===== config.mk =====
export PLATFORM = asap7
export DESIGN_NAME = mem_arbiter
export DESIGN_NICKNAME = d
export VERILOG_FILES = /design/src/rtl/mem_arbiter.sv
export SDC_FILE = /design/constraint.sdc
export NUM_CORES = 1
export LEC_CHECK = 0
export ABC_AREA = 1
export BUFFER_PORTS_ARGS = -buffer_cell BUFx2_ASAP7_75t_R
export CAP_MARGIN = 10
export CORE_UTILIZATION = 40
export CORNER = BC
export DETAILED_ROUTE_END_ITERATION = 8
export GPL_TIMING_DRIVEN = 0
export PLACE_DENSITY = 0.69
export SLEW_MARGIN = 20
export SYNTH_ARGS = -nofsm -noshare
export SYNTH_HDL_FRONTEND = slang
export SYNTH_SLANG_ARGS = --single-unit

===== constraint.sdc =====
# times in ps, capacitances in fF
create_clock -name clk -period 220 [get_ports clk]
set_clock_uncertainty 10 [all_clocks]
set_input_delay 11 -clock clk [delete_from_list [all_inputs] [get_ports clk]]
set_output_delay 11 -clock clk [all_outputs]
set_load 10 [all_outputs]

===== src/rtl/mem_arbiter.sv =====
// mem_arbiter: shares one pipelined main memory between I/D block fills and D write-through stores.
// Fixed priority store > D fill > I fill, no preemption, one operation at a time.
module mem_arbiter #(
   parameter int MEM_LAT = 4,
   parameter int WORDS   = 8
) (
   input  logic        clk,
   input  logic        rst,
   input  logic        i_req,
   input  logic [15:0] i_addr,
   input  logic        d_req,
   input  logic [15:0] d_addr,
   input  logic        d_wr_req,
   input  logic [15:0] d_wr_addr,
   input  logic [15:0] d_wr_data,
   output logic        i_done,
   output logic        d_done,
   output logic        d_wr_done,
   output logic        i_fill_we,
   output logic        d_fill_we,
   output logic [15:0] fill_addr,
   output logic [15:0] fill_data,
   output logic        mem_enable,
   output logic        mem_wr,
   output logic [15:0] mem_addr,
   output logic [15:0] mem_data_in,
   input  logic [15:0] mem_data_out,
   input  logic        mem_data_valid,
   output logic        busy
);
   localparam int CW = (WORDS > 1) ? $clog2(WORDS) : 1;
   localparam logic [15:0] MASK = ~16'(2 * WORDS - 1);
   localparam logic [CW-1:0] LAST = CW'(WORDS - 1);

   if (MEM_LAT < 1 || (WORDS & (WORDS - 1)) != 0) begin : g_bad_params
      $error("mem_arbiter: MEM_LAT must be >= 1 and WORDS a power of two");
   end

   typedef enum logic [2:0] {IDLE, WRITE, FILL_ISSUE, FILL_DRAIN, DONE} state_t;
   state_t state, state_n;

   logic          owner_d;
   logic [15:0]   base, wr_addr, wr_data;
   logic [CW-1:0] issue_cnt, rx_cnt;
   logic          cap, run;

   // returns are only consumed while a fill is outstanding; anything else is stale
   assign cap = (state == FILL_ISSUE || state == FILL_DRAIN) && mem_data_valid;
   assign run = !rst;

   always_ff @(posedge clk)
      state <= rst ? IDLE : state_n;

   always_comb begin
      state_n = state;
      case (state)
         IDLE:       state_n = d_wr_req ? WRITE : (d_req || i_req) ? FILL_ISSUE : IDLE;
         WRITE:      state_n = IDLE;
         FILL_ISSUE: state_n = (cap && rx_cnt == LAST) ? DONE : (issue_cnt == LAST) ? FILL_DRAIN : FILL_ISSUE;
         FILL_DRAIN: state_n = (cap && rx_cnt == LAST) ? DONE : FILL_DRAIN;
         default:    state_n = IDLE;
      endcase
   end

   always_ff @(posedge clk)
      if (rst) begin
         owner_d   <= 1'b0;
         base      <= '0;
         wr_addr   <= '0;
         wr_data   <= '0;
         issue_cnt <= '0;
         rx_cnt    <= '0;
      end else begin
         if (state == IDLE && d_wr_req) begin
            wr_addr <= d_wr_addr;
            wr_data <= d_wr_data;
         end else if (state == IDLE && (d_req || i_req)) begin
            owner_d   <= d_req;
            base      <= (d_req ? d_addr : i_addr) & MASK;
            issue_cnt <= '0;
            rx_cnt    <= '0;
         end
         if (state == FILL_ISSUE) issue_cnt <= issue_cnt + 1'b1;
         if (cap) rx_cnt <= rx_cnt + 1'b1;
      end

   // every output is forced low while rst is high, even before the state register clears
   always_comb begin
      busy        = run && state != IDLE;
      mem_wr      = run && state == WRITE;
      mem_enable  = run && (state == WRITE || state == FILL_ISSUE);
      mem_addr    = mem_wr ? wr_addr : mem_enable ? base + 16'({issue_cnt, 1'b0}) : '0;
      mem_data_in = mem_wr ? wr_data : '0;
      d_wr_done   = mem_wr;
      i_fill_we   = run && cap && !owner_d;
      d_fill_we   = run && cap && owner_d;
      fill_addr   = (run && cap) ? base + 16'({rx_cnt, 1'b0}) : '0;
      fill_data   = (run && cap) ? mem_data_out : '0;
      i_done      = run && state == DONE && !owner_d;
      d_done      = run && state == DONE && owner_d;
   end
endmodule


==> results.cfg, run 1 <==
[power_and_ir_drop]
p_comb_frac = 0.405
power.density_nw_per_um2 = 13800
p_leak_nw = 58.9
pwr-share-clk = 0.183
p_int_mw = 0.738
power_mw = 1.12
ir_worst_vdd_mv = 7.91
swShare = 0.342
seq_power_share = 0.412
p_switching_mw = 0.383

[synth]
yosysWarnings = 1
ys_seq_area_frac = 0.332
yosys_register_bits = 54
synth_cells = 368
netlist_area_sq_um = 47.4
synth.distinct_cells = 26
synth_fp_nets = 454
synth.avg_cell_area_sq_um = 0.129

[timing]
rsz0062_at_grt = true
worst_slew_pin_slew_ps = 53.7
finalCritPeriodShare = 1.05
slew_headroom = 0.832
maxSlewViolCount = 0
hold_viol_final = 0
worst_slack_ps = -10.0
setup_viol = 49
hold_slack_ps = 0.847
max_freq_ghz = 4.35
final.min_clock_period_ps = 230

[floorplanning]
die_x_um = 12.9
fp.dieH_um = 12.9
core.rowCount = 40
core-area_sq_um = 117
io_pins = 158
dieArea_sq_um = 166
initial_core_util = 0.404

[placed_design]
hpwl_um = 929
io_buffers = 147
dpl.cell_count = 595
gp_congestion = 0.583
post-place-ws_ps = 4.17

[routing]
vias_per_cell = 6.02
drt_wl_total_mm = 1.41
vias = 4618
postRouteAntennaNets = 0
first_pass_iters = 3
dr.first_iter.drc_count = 74
drc_errors = 0
wl_per_cell_um = 1.84

[critical_path]
worstPathRequired_ps = 199
cp.arrival_ps = 209
r2r_start = state[1]
startpoint = state[1]
end_kind = output port
path_class = register to output port
cp_max_fo = 5
start_kind = register

[clock_network]
htreeDepth = 2
clock_latency_ps = 44
numCtsBuffers = 5
root_buffer = BUFx4
path_clk_slew_ps = 23
clock_sinks = 54
cts.path.max_buffers = 2
cts_tree = done

[final_layout]
syn2layout_area_growth_pct = 71.6
postLayoutCoreUtil = 0.694
nFillCells = 528
diodes = 0
final_layout_size_suffix_gt1_frac = 0.665
nets = 772
final_cells = 767

[global_route]
grt.total_usage = 0.0975
grt_pass1_wl_mm = 2.11
grt_max_degree = 17
grt_overflow = 0
grt_pass1_vias = 4579

[flow_run]
drv_cap = 0

[hold_path]
min_path_type = input pin to register
min_from = i_req

[run_status]
violations = setup timing
status = finished, violations left
[state kept, by name, summed over array words and instances (netlist names)]
name	flops
wr_addr	16
owner_d	1
rx_cnt	3
wr_data	16
state	3
issue_cnt	3
base	12
[metrics by stage]
step | setup TNS, ps | instance area, sq um
after global routing | -631 | 81.4
after CTS | -175 | 76.9
after global placement | 0 | 60.5
after detailed placement | 0 | 60.5
final | -257 | 81.4
after floorplan | 0 | 47.4
[repair_timing]
item / 4_1_cts / 5_1_grt
hold buffers: 125 / 12
hold endpoints to repair: 50 / 12
pin swaps: 12 / 24
setup buffers: 15 / 7
gates resized for setup: 180 / 91
endpoints found under the setup margin: 64 / 75
cloned: 2 / 4
[cell type report]
cell class / count / area [sq um] / share of cell area
timing repair buffer: 310 / 29.0 / 0.356
multi-input combinational: 262 / 28.4 / 0.349
sequential: 54 / 15.8 / 0.194
buffer: 33 / 4.04 / 0.0496
tap: 80 / 2.33 / 0.0287
inverter: 19 / 1.04 / 0.0127
clock buffer: 7 / 0.744 / 0.00914
clock inverter: 1 / 0.102 / 0.00125
tie: 1 / 0.0437 / 0.000538
[worst paths after layout]
check / slack, ps / end / cells past startpoint
hold / removal: 0.8 / rx_cnt[1] / 6
setup / recovery: -10 / fill_addr[6] / 8
hold reg to reg: 40 / wr_data[1] / 2
setup reg to reg: 1 / wr_addr[5] / 10
[logic make-up (layout without fill, tap and decap cells)]
| family | Yosys count | count (layout) | share of synthesized area |
|---|---|---|---|
| AND/OR/NAND/NOR | 138 | 139 | 0.296 |
| AO/OA/AOI/OAI | 122 | 122 | 0.280 |
| flip-flops | 54 | 54 | 0.332 |
| buffers and inverters | 52 | 370 | 0.0883 |
| other | 1 | 1 | 0.000923 |
| XOR/XNOR | 1 | 1 | 0.00338 |
[synth_stat cells]
| master | number | area (sq um) |
|---|---|---|
| AND2x2 | 31 | 2.71 |
| AND3x1 | 18 | 1.57 |
| AND5x1 | 2 | 0.233 |
| AO21x1 | 16 | 1.40 |
| AOI21x1 | 42 | 4.90 |
| BUFx12f | 1 | 0.262 |
| BUFx2 | 16 | 1.17 |
| BUFx3 | 8 | 0.700 |
| BUFx4f | 1 | 0.117 |
| BUFx6f | 7 | 1.02 |
| DFFHQNx1 | 54 | 15.7 |
| INVx1 | 15 | 0.656 |
| INVx2 | 3 | 0.175 |
| INVx4 | 1 | 0.0875 |
| NAND2x1 | 7 | 0.612 |
| NAND2x2 | 4 | 0.583 |
| NAND3x1 | 2 | 0.321 |
| NAND3x2 | 1 | 0.292 |
| NOR2x1 | 43 | 3.76 |
| NOR2x2 | 16 | 2.33 |
| OA21x2 | 35 | 3.57 |
| OAI21x1 | 29 | 3.38 |
| OR3x1 | 1 | 0.0875 |
| OR5x1 | 13 | 1.52 |
| TIELOx1 | 1 | 0.0437 |
| XOR2x2 | 1 | 0.160 |
[cells in the final DEF (no fill, tap or decap), types with 5 or more instances in the layout]
| cell type | count |
|---|---|
| INVx1 | 13 |
| AND2x2 | 29 |
| DFFHQNx1 | 53 |
| NOR2x2 | 25 |
| OAI21x1 | 29 |
| OA21x2 | 35 |
| BUFx12f | 6 |
| BUFx3 | 22 |
| BUFx4 | 5 |
| BUFx2 | 225 |
| OR5x1 | 13 |
| NOR2x1 | 34 |
| BUFx6f | 89 |
| NAND2x2 | 5 |
| AND3x1 | 18 |
| NAND2x1 | 7 |
| AO21x1 | 16 |
| AOI21x1 | 42 |
[power groups by stage]
stage,clock network [mW],registers [mW],logic [mW]
6_report,0.205,0.462,0.454
5_1_grt,0.216,0.465,0.470
4_1_cts,0.207,0.461,0.415
3_5_place_dp,0,0.475,0.328
3_3_place_gp,0,0.475,0.325
2_1_floorplan,0,0.471,0.264
[critical path, stage by stage (launching register included)]
cell,delay [ps]
DFFHQNx1,40
BUFx6f,16
INVx6,7
AND3x1,20
BUFx6f,15
NAND2x2,13
BUFx6f,22
NOR2x2,9
BUFx6f,17
[per-layer routing]
| layer | global-route usage | part of all wire | wire length [um] |
|---|---|---|---|
| M2 | 0.194 | 0.34 | 474 |
| M3 | 0.209 | 0.51 | 721 |
| M7 | 0 | 0 | 0 |
| M5 | 0.0225 | 0.036 | 51 |
| M6 | 0 | 0 | 0 |
| M4 | 0.0474 | 0.11 | 161 |
No activity file was read; power rests on OpenSTA's default activity.
==> inputs of run 2 (changes only) <==
==> constraint.sdc (replaced) <==
# times in ps, capacitances in fF
create_clock -name clk -period 291 [get_ports clk]
set_clock_uncertainty 10 [all_clocks]
set_input_delay 14.55 -clock clk [delete_from_list [all_inputs] [get_ports clk]]
set_output_delay 14.55 -clock clk [all_outputs]
set_load 10 [all_outputs]
==> results.cfg, run 2 (synthesis results as in run 1) <==
[flow_run]
drv_cap = 0

[routing]
first_pass_iters = 3
drt_wl_total_mm = 1.21
postRouteAntennaNets = 0
vias_per_cell = 5.86
wl_per_cell_um = 1.64
drc_errors = 0
vias = 4327
dr.first_iter.drc_count = 61

[critical_path]
start_kind = register
path_class = register to output port
r2r_end = wr_addr[7]
end_kind = output port
cp.arrival_ps = 251
cp_max_fo = 10
r2r_start = state[2]
ff2ff_setup_slack_ps = 97
worstPathRequired_ps = 266
r2r_cells = 7

[final_layout]
final_cells = 739
postLayoutCoreUtil = 0.611
diodes = 0
reg_top3 = wr_addr x16, wr_data x16, base x12
nets = 744
final_layout_size_suffix_gt1_frac = 0.631
syn2layout_area_growth_pct = 51.2
final_cell_mix = BUFx2 (299), DFFHQNx1 (54), NOR2x1 (43)
final_common_cell = BUFx2

[floorplanning]
core-area_sq_um = 117
initial_core_util = 0.404
fp.dieH_um = 12.9
dieArea_sq_um = 166
io_pins = 158
core.rowCount = 40
die_x_um = 12.9

[clock_network]
root_buffer = BUFx4
cts.path.max_buffers = 2
numCtsBuffers = 5
cts_tree = done
postCtsHoldBufs = 122
cts_setup_buffers = 0
clock_sinks = 54
path_clk_slew_ps = 23
clock_latency_ps = 45
htreeDepth = 2
post_cts_resized = 0

[timing]
hold_slack_ps = 0.648
setup_viol = 0
maxSlewViolCount = 0
max_freq_ghz = 3.62
final.min_clock_period_ps = 276
tns_ps = 0
slew_headroom = 0.833
finalCritPeriodShare = 0.948
hold_viol_final = 0
worst_slew_pin_slew_ps = 53.5
rsz0062_at_grt = false

[power_and_ir_drop]
power.density_nw_per_um2 = 12000
swShare = 0.319
seq_power_share = 0.406
p_int_mw = 0.584
p_leak_nw = 43.4
ir_worst_vdd_mv = 6.11
p_comb_frac = 0.348
p_switching_mw = 0.274
pwr-share-clk = 0.246

[placed_design]
io_buffers = 147
dpl.cell_count = 595
hpwl_um = 923
gp_congestion = 0.570

[global_route]
grt_pass1_vias = 4360
grt_overflow = 0
grt_pass1_wl_mm = 1.98
grt_max_degree = 17
grt.total_usage = 0.0903

[hold_path]
whs_endpoint = owner_d
min_from = d_req
hold_depth = 4
min_path_type = input pin to register

[run_status]
status = complete, no violations
run 2: how the worst max path moves through the flow:
stage / startpoint / depth (start not counted) / endpoint / slack (ps)
5_1_grt: state[2] / 7 / mem_wr / 6
4_1_cts: state[2] / 7 / mem_wr / 17
2_1_floorplan: state[2] / 6 / mem_wr / 61
6_report: state[2] / 7 / mem_wr / 15
3_3_place_gp: state[2] / 7 / mem_wr / 70
3_5_place_dp: state[2] / 7 / mem_wr / 69
run 2: layout make-up:
type	count	area, sq um
fill	616	45.5
multi-input combinational	261	27.4
timing repair buffer	283	20.6
sequential	54	15.7
buffer	33	3.27
tap	80	2.33
clock buffer	8	1.30
inverter	19	0.919
tie	1	0.0437
run 2: stage by stage:
step	area [sq um]	setup slack [ps]	total power [mW]
global route	71.7	5.62	0.884
finish	71.7	15.1	0.858
CTS	70.7	17.2	0.857
floorplan	47.4	60.6	0.556
global placement	60.5	69.9	0.604
detailed placement	60.5	68.6	0.606
run 2: critical path: stages (launching register included):
cell      delay (ps)
DFFHQNx1          56
INVx2             22
NOR2x1            19
NAND2x2           23
BUFx3             28
INVx1             11
BUFx2             15
BUFx2             24
run 2: layer usage:
layer,track usage,wire length [um]
M2,0.183,441
M5,0.0302,59
M4,0.0503,150
M6,0,0
M7,0,0
M3,0.179,560
run 2: power by group through the flow:
stage               combinational (mW)  sequential (mW)  clock [mW]
floorplan                        0.200            0.356           0
global placement                 0.245            0.359           0
detailed placement               0.247            0.359           0
CTS                              0.293            0.348       0.215
global route                     0.311            0.351       0.222
finish                           0.298            0.349       0.211
==> inputs of run 3 (changes only) <==
--- a/config.mk
+++ b/config.mk
@@ -10,6 +10,7 @@
 export CAP_MARGIN = 10
 export CORE_UTILIZATION = 40
 export CORNER = BC
+export CTS_BUF_LIST = BUFx16f_ASAP7_75t_R
 export DETAILED_ROUTE_END_ITERATION = 8
 export GPL_TIMING_DRIVEN = 0
 export PLACE_DENSITY = 0.69
==> results.cfg, run 3 (synthesis results as in run 1) <==
[run_status]
status = complete, no violations

[power_and_ir_drop]
ir_worst_vdd_mv = 8.67
seq_power_share = 0.384
p_int_mw = 0.635
p_comb_frac = 0.290
power.density_nw_per_um2 = 13600
pwr-share-clk = 0.326
p_switching_mw = 0.283
swShare = 0.308
power_mw = 0.918
p_leak_nw = 41.1

[hold_path]
min_from = i_addr[6]
min_path_type = input pin to register

[routing]
vias_per_cell = 6.04
drc_errors = 0
postRouteAntennaNets = 0
drt_wl_total_mm = 1.17
dr.first_iter.drc_count = 63
vias = 4046
first_pass_iters = 3
wl_per_cell_um = 1.74

[critical_path]
r2r_start = state[2]
worstPathRequired_ps = 266
cpMaxStageDelayCell = DFFHQNx1
slowest_delay_ps = 53
end_kind = output port
crit_top_cell = BUFx2
cp.arrival_ps = 235
cp_max_fo = 10
path_class = register to output port
critPathBufInv = 5
startpoint = state[2]
start_kind = register
path_delay_family = buffers and inverters
worstPathCellList = INVx2 > NOR2x1 > NAND2x2 > BUFx3 > INVx1 > BUFx2 > BUFx2

[timing]
rsz0062_at_grt = false
setup_viol = 0
worst_slew_pin_slew_ps = 52.8
maxSlewViolCount = 0
final.min_clock_period_ps = 260
slew_headroom = 0.835
finalCritPeriodShare = 0.893
tns_ps = 0
max_freq_ghz = 3.85
worst_slack_ps = 31.2
hold_viol_final = 0

[clock_network]
root_buffer = BUFx16f
clock_sinks = 54
postCtsHoldBufs = 66
clock_latency_ps = 33
numCtsBuffers = 5
htreeDepth = 2
path_clk_slew_ps = 10
cts_setup_buffers = 0
cts_tree = done
cts.path.max_buffers = 2
post_cts_resized = 0

[floorplanning]
die_x_um = 12.9
core.rowCount = 40
io_pins = 158
dieArea_sq_um = 166
initial_core_util = 0.404
fp.dieH_um = 12.9
core-area_sq_um = 117

[final_layout]
final_common_cell = BUFx2
syn2layout_area_growth_pct = 42.1
nets = 675
reg_top3 = wr_addr x16, wr_data x16, base x12
final_layout_size_suffix_gt1_frac = 0.588
final_cell_mix = BUFx2 (230), DFFHQNx1 (54), NOR2x1 (43)
final_cells = 670
nFillCells = 605
diodes = 0

[placed_design]
dpl.cell_count = 595
io_buffers = 147
hpwl_um = 923
post-place-ws_ps = 68.6
gp_congestion = 0.570

[global_route]
grt_pass1_wl_mm = 1.89
grt_pass1_vias = 4107
grt_overflow = 0
grt_max_degree = 17
grt.total_usage = 0.0869

[flow_run]
drv_cap = 0
## run 3: cell types whose count changed in the layout (fill, tap and decap cells not counted), sizes merged
| cell | change |
|---|---|
| BUF | -71 |
| INV | +2 |
## run 3: worst min-delay path: cells and delay by family
family | cells | cell delay (ps)
AO/OA/AOI/OAI | 2 | 23
buffers and inverters | 1 | 10
AND/OR/NAND/NOR | 1 | 6
## run 3: layout make-up
class | instances | area, sq um | share of cell area
Timing Repair Buffer | 214 | 15.6 | 0.232
Multi-Input combinational cell | 261 | 27.4 | 0.407
Sequential cell | 54 | 15.7 | 0.234
Inverter | 19 | 0.919 | 0.0136
Tap cell | 80 | 2.33 | 0.0346
Tie cell | 1 | 0.0437 | 0.000649
Clock inverter | 2 | 0.117 | 0.00173
Buffer | 33 | 3.27 | 0.0485
Clock buffer | 6 | 1.92 | 0.0286
## run 3: stage by stage
step / hold slack [ps] / instance area (sq um) / util
global route: 0.0873 / 67.4 / 0.575
floorplan: 10.1 / 47.4 / -
global placement: 21.7 / 60.5 / 0.516
finish: 1.24 / 67.4 / 0.575
CTS: 0.141 / 67.3 / 0.574
detailed placement: 21.7 / 60.5 / 0.516
## run 3: path summary, 6_finish.rpt
| check | to | slack, ps | cells past startpoint |
|---|---|---|---|
| max reg2reg | wr_addr[8] | 111 | 6 |
| min reg2reg | wr_data[13] | 39 | 2 |
| min | base[6] | 1 | 4 |
| max | mem_wr | 31 | 7 |
## run 3: power groups by stage
| stage | Clock, mW | Combinational, mW | Sequential (mW) |
|---|---|---|---|
| final | 0.299 | 0.266 | 0.352 |
| after global routing | 0.313 | 0.277 | 0.353 |
| after CTS | 0.303 | 0.267 | 0.352 |
| after detailed placement | 0 | 0.247 | 0.359 |
| after global placement | 0 | 0.245 | 0.359 |
| after floorplan | 0 | 0.200 | 0.356 |
## run 3: metal layers
layer / vias to the layer above / global-route usage / wire length [um]
M1: 1679 / - / -
M2: 2032 / 0.182 / 439
M3: 261 / 0.166 / 515
M4: 74 / 0.0476 / 147
M5: 0 / 0.0320 / 65
M6: 0 / 0 / 0
M7: - / 0 / 0
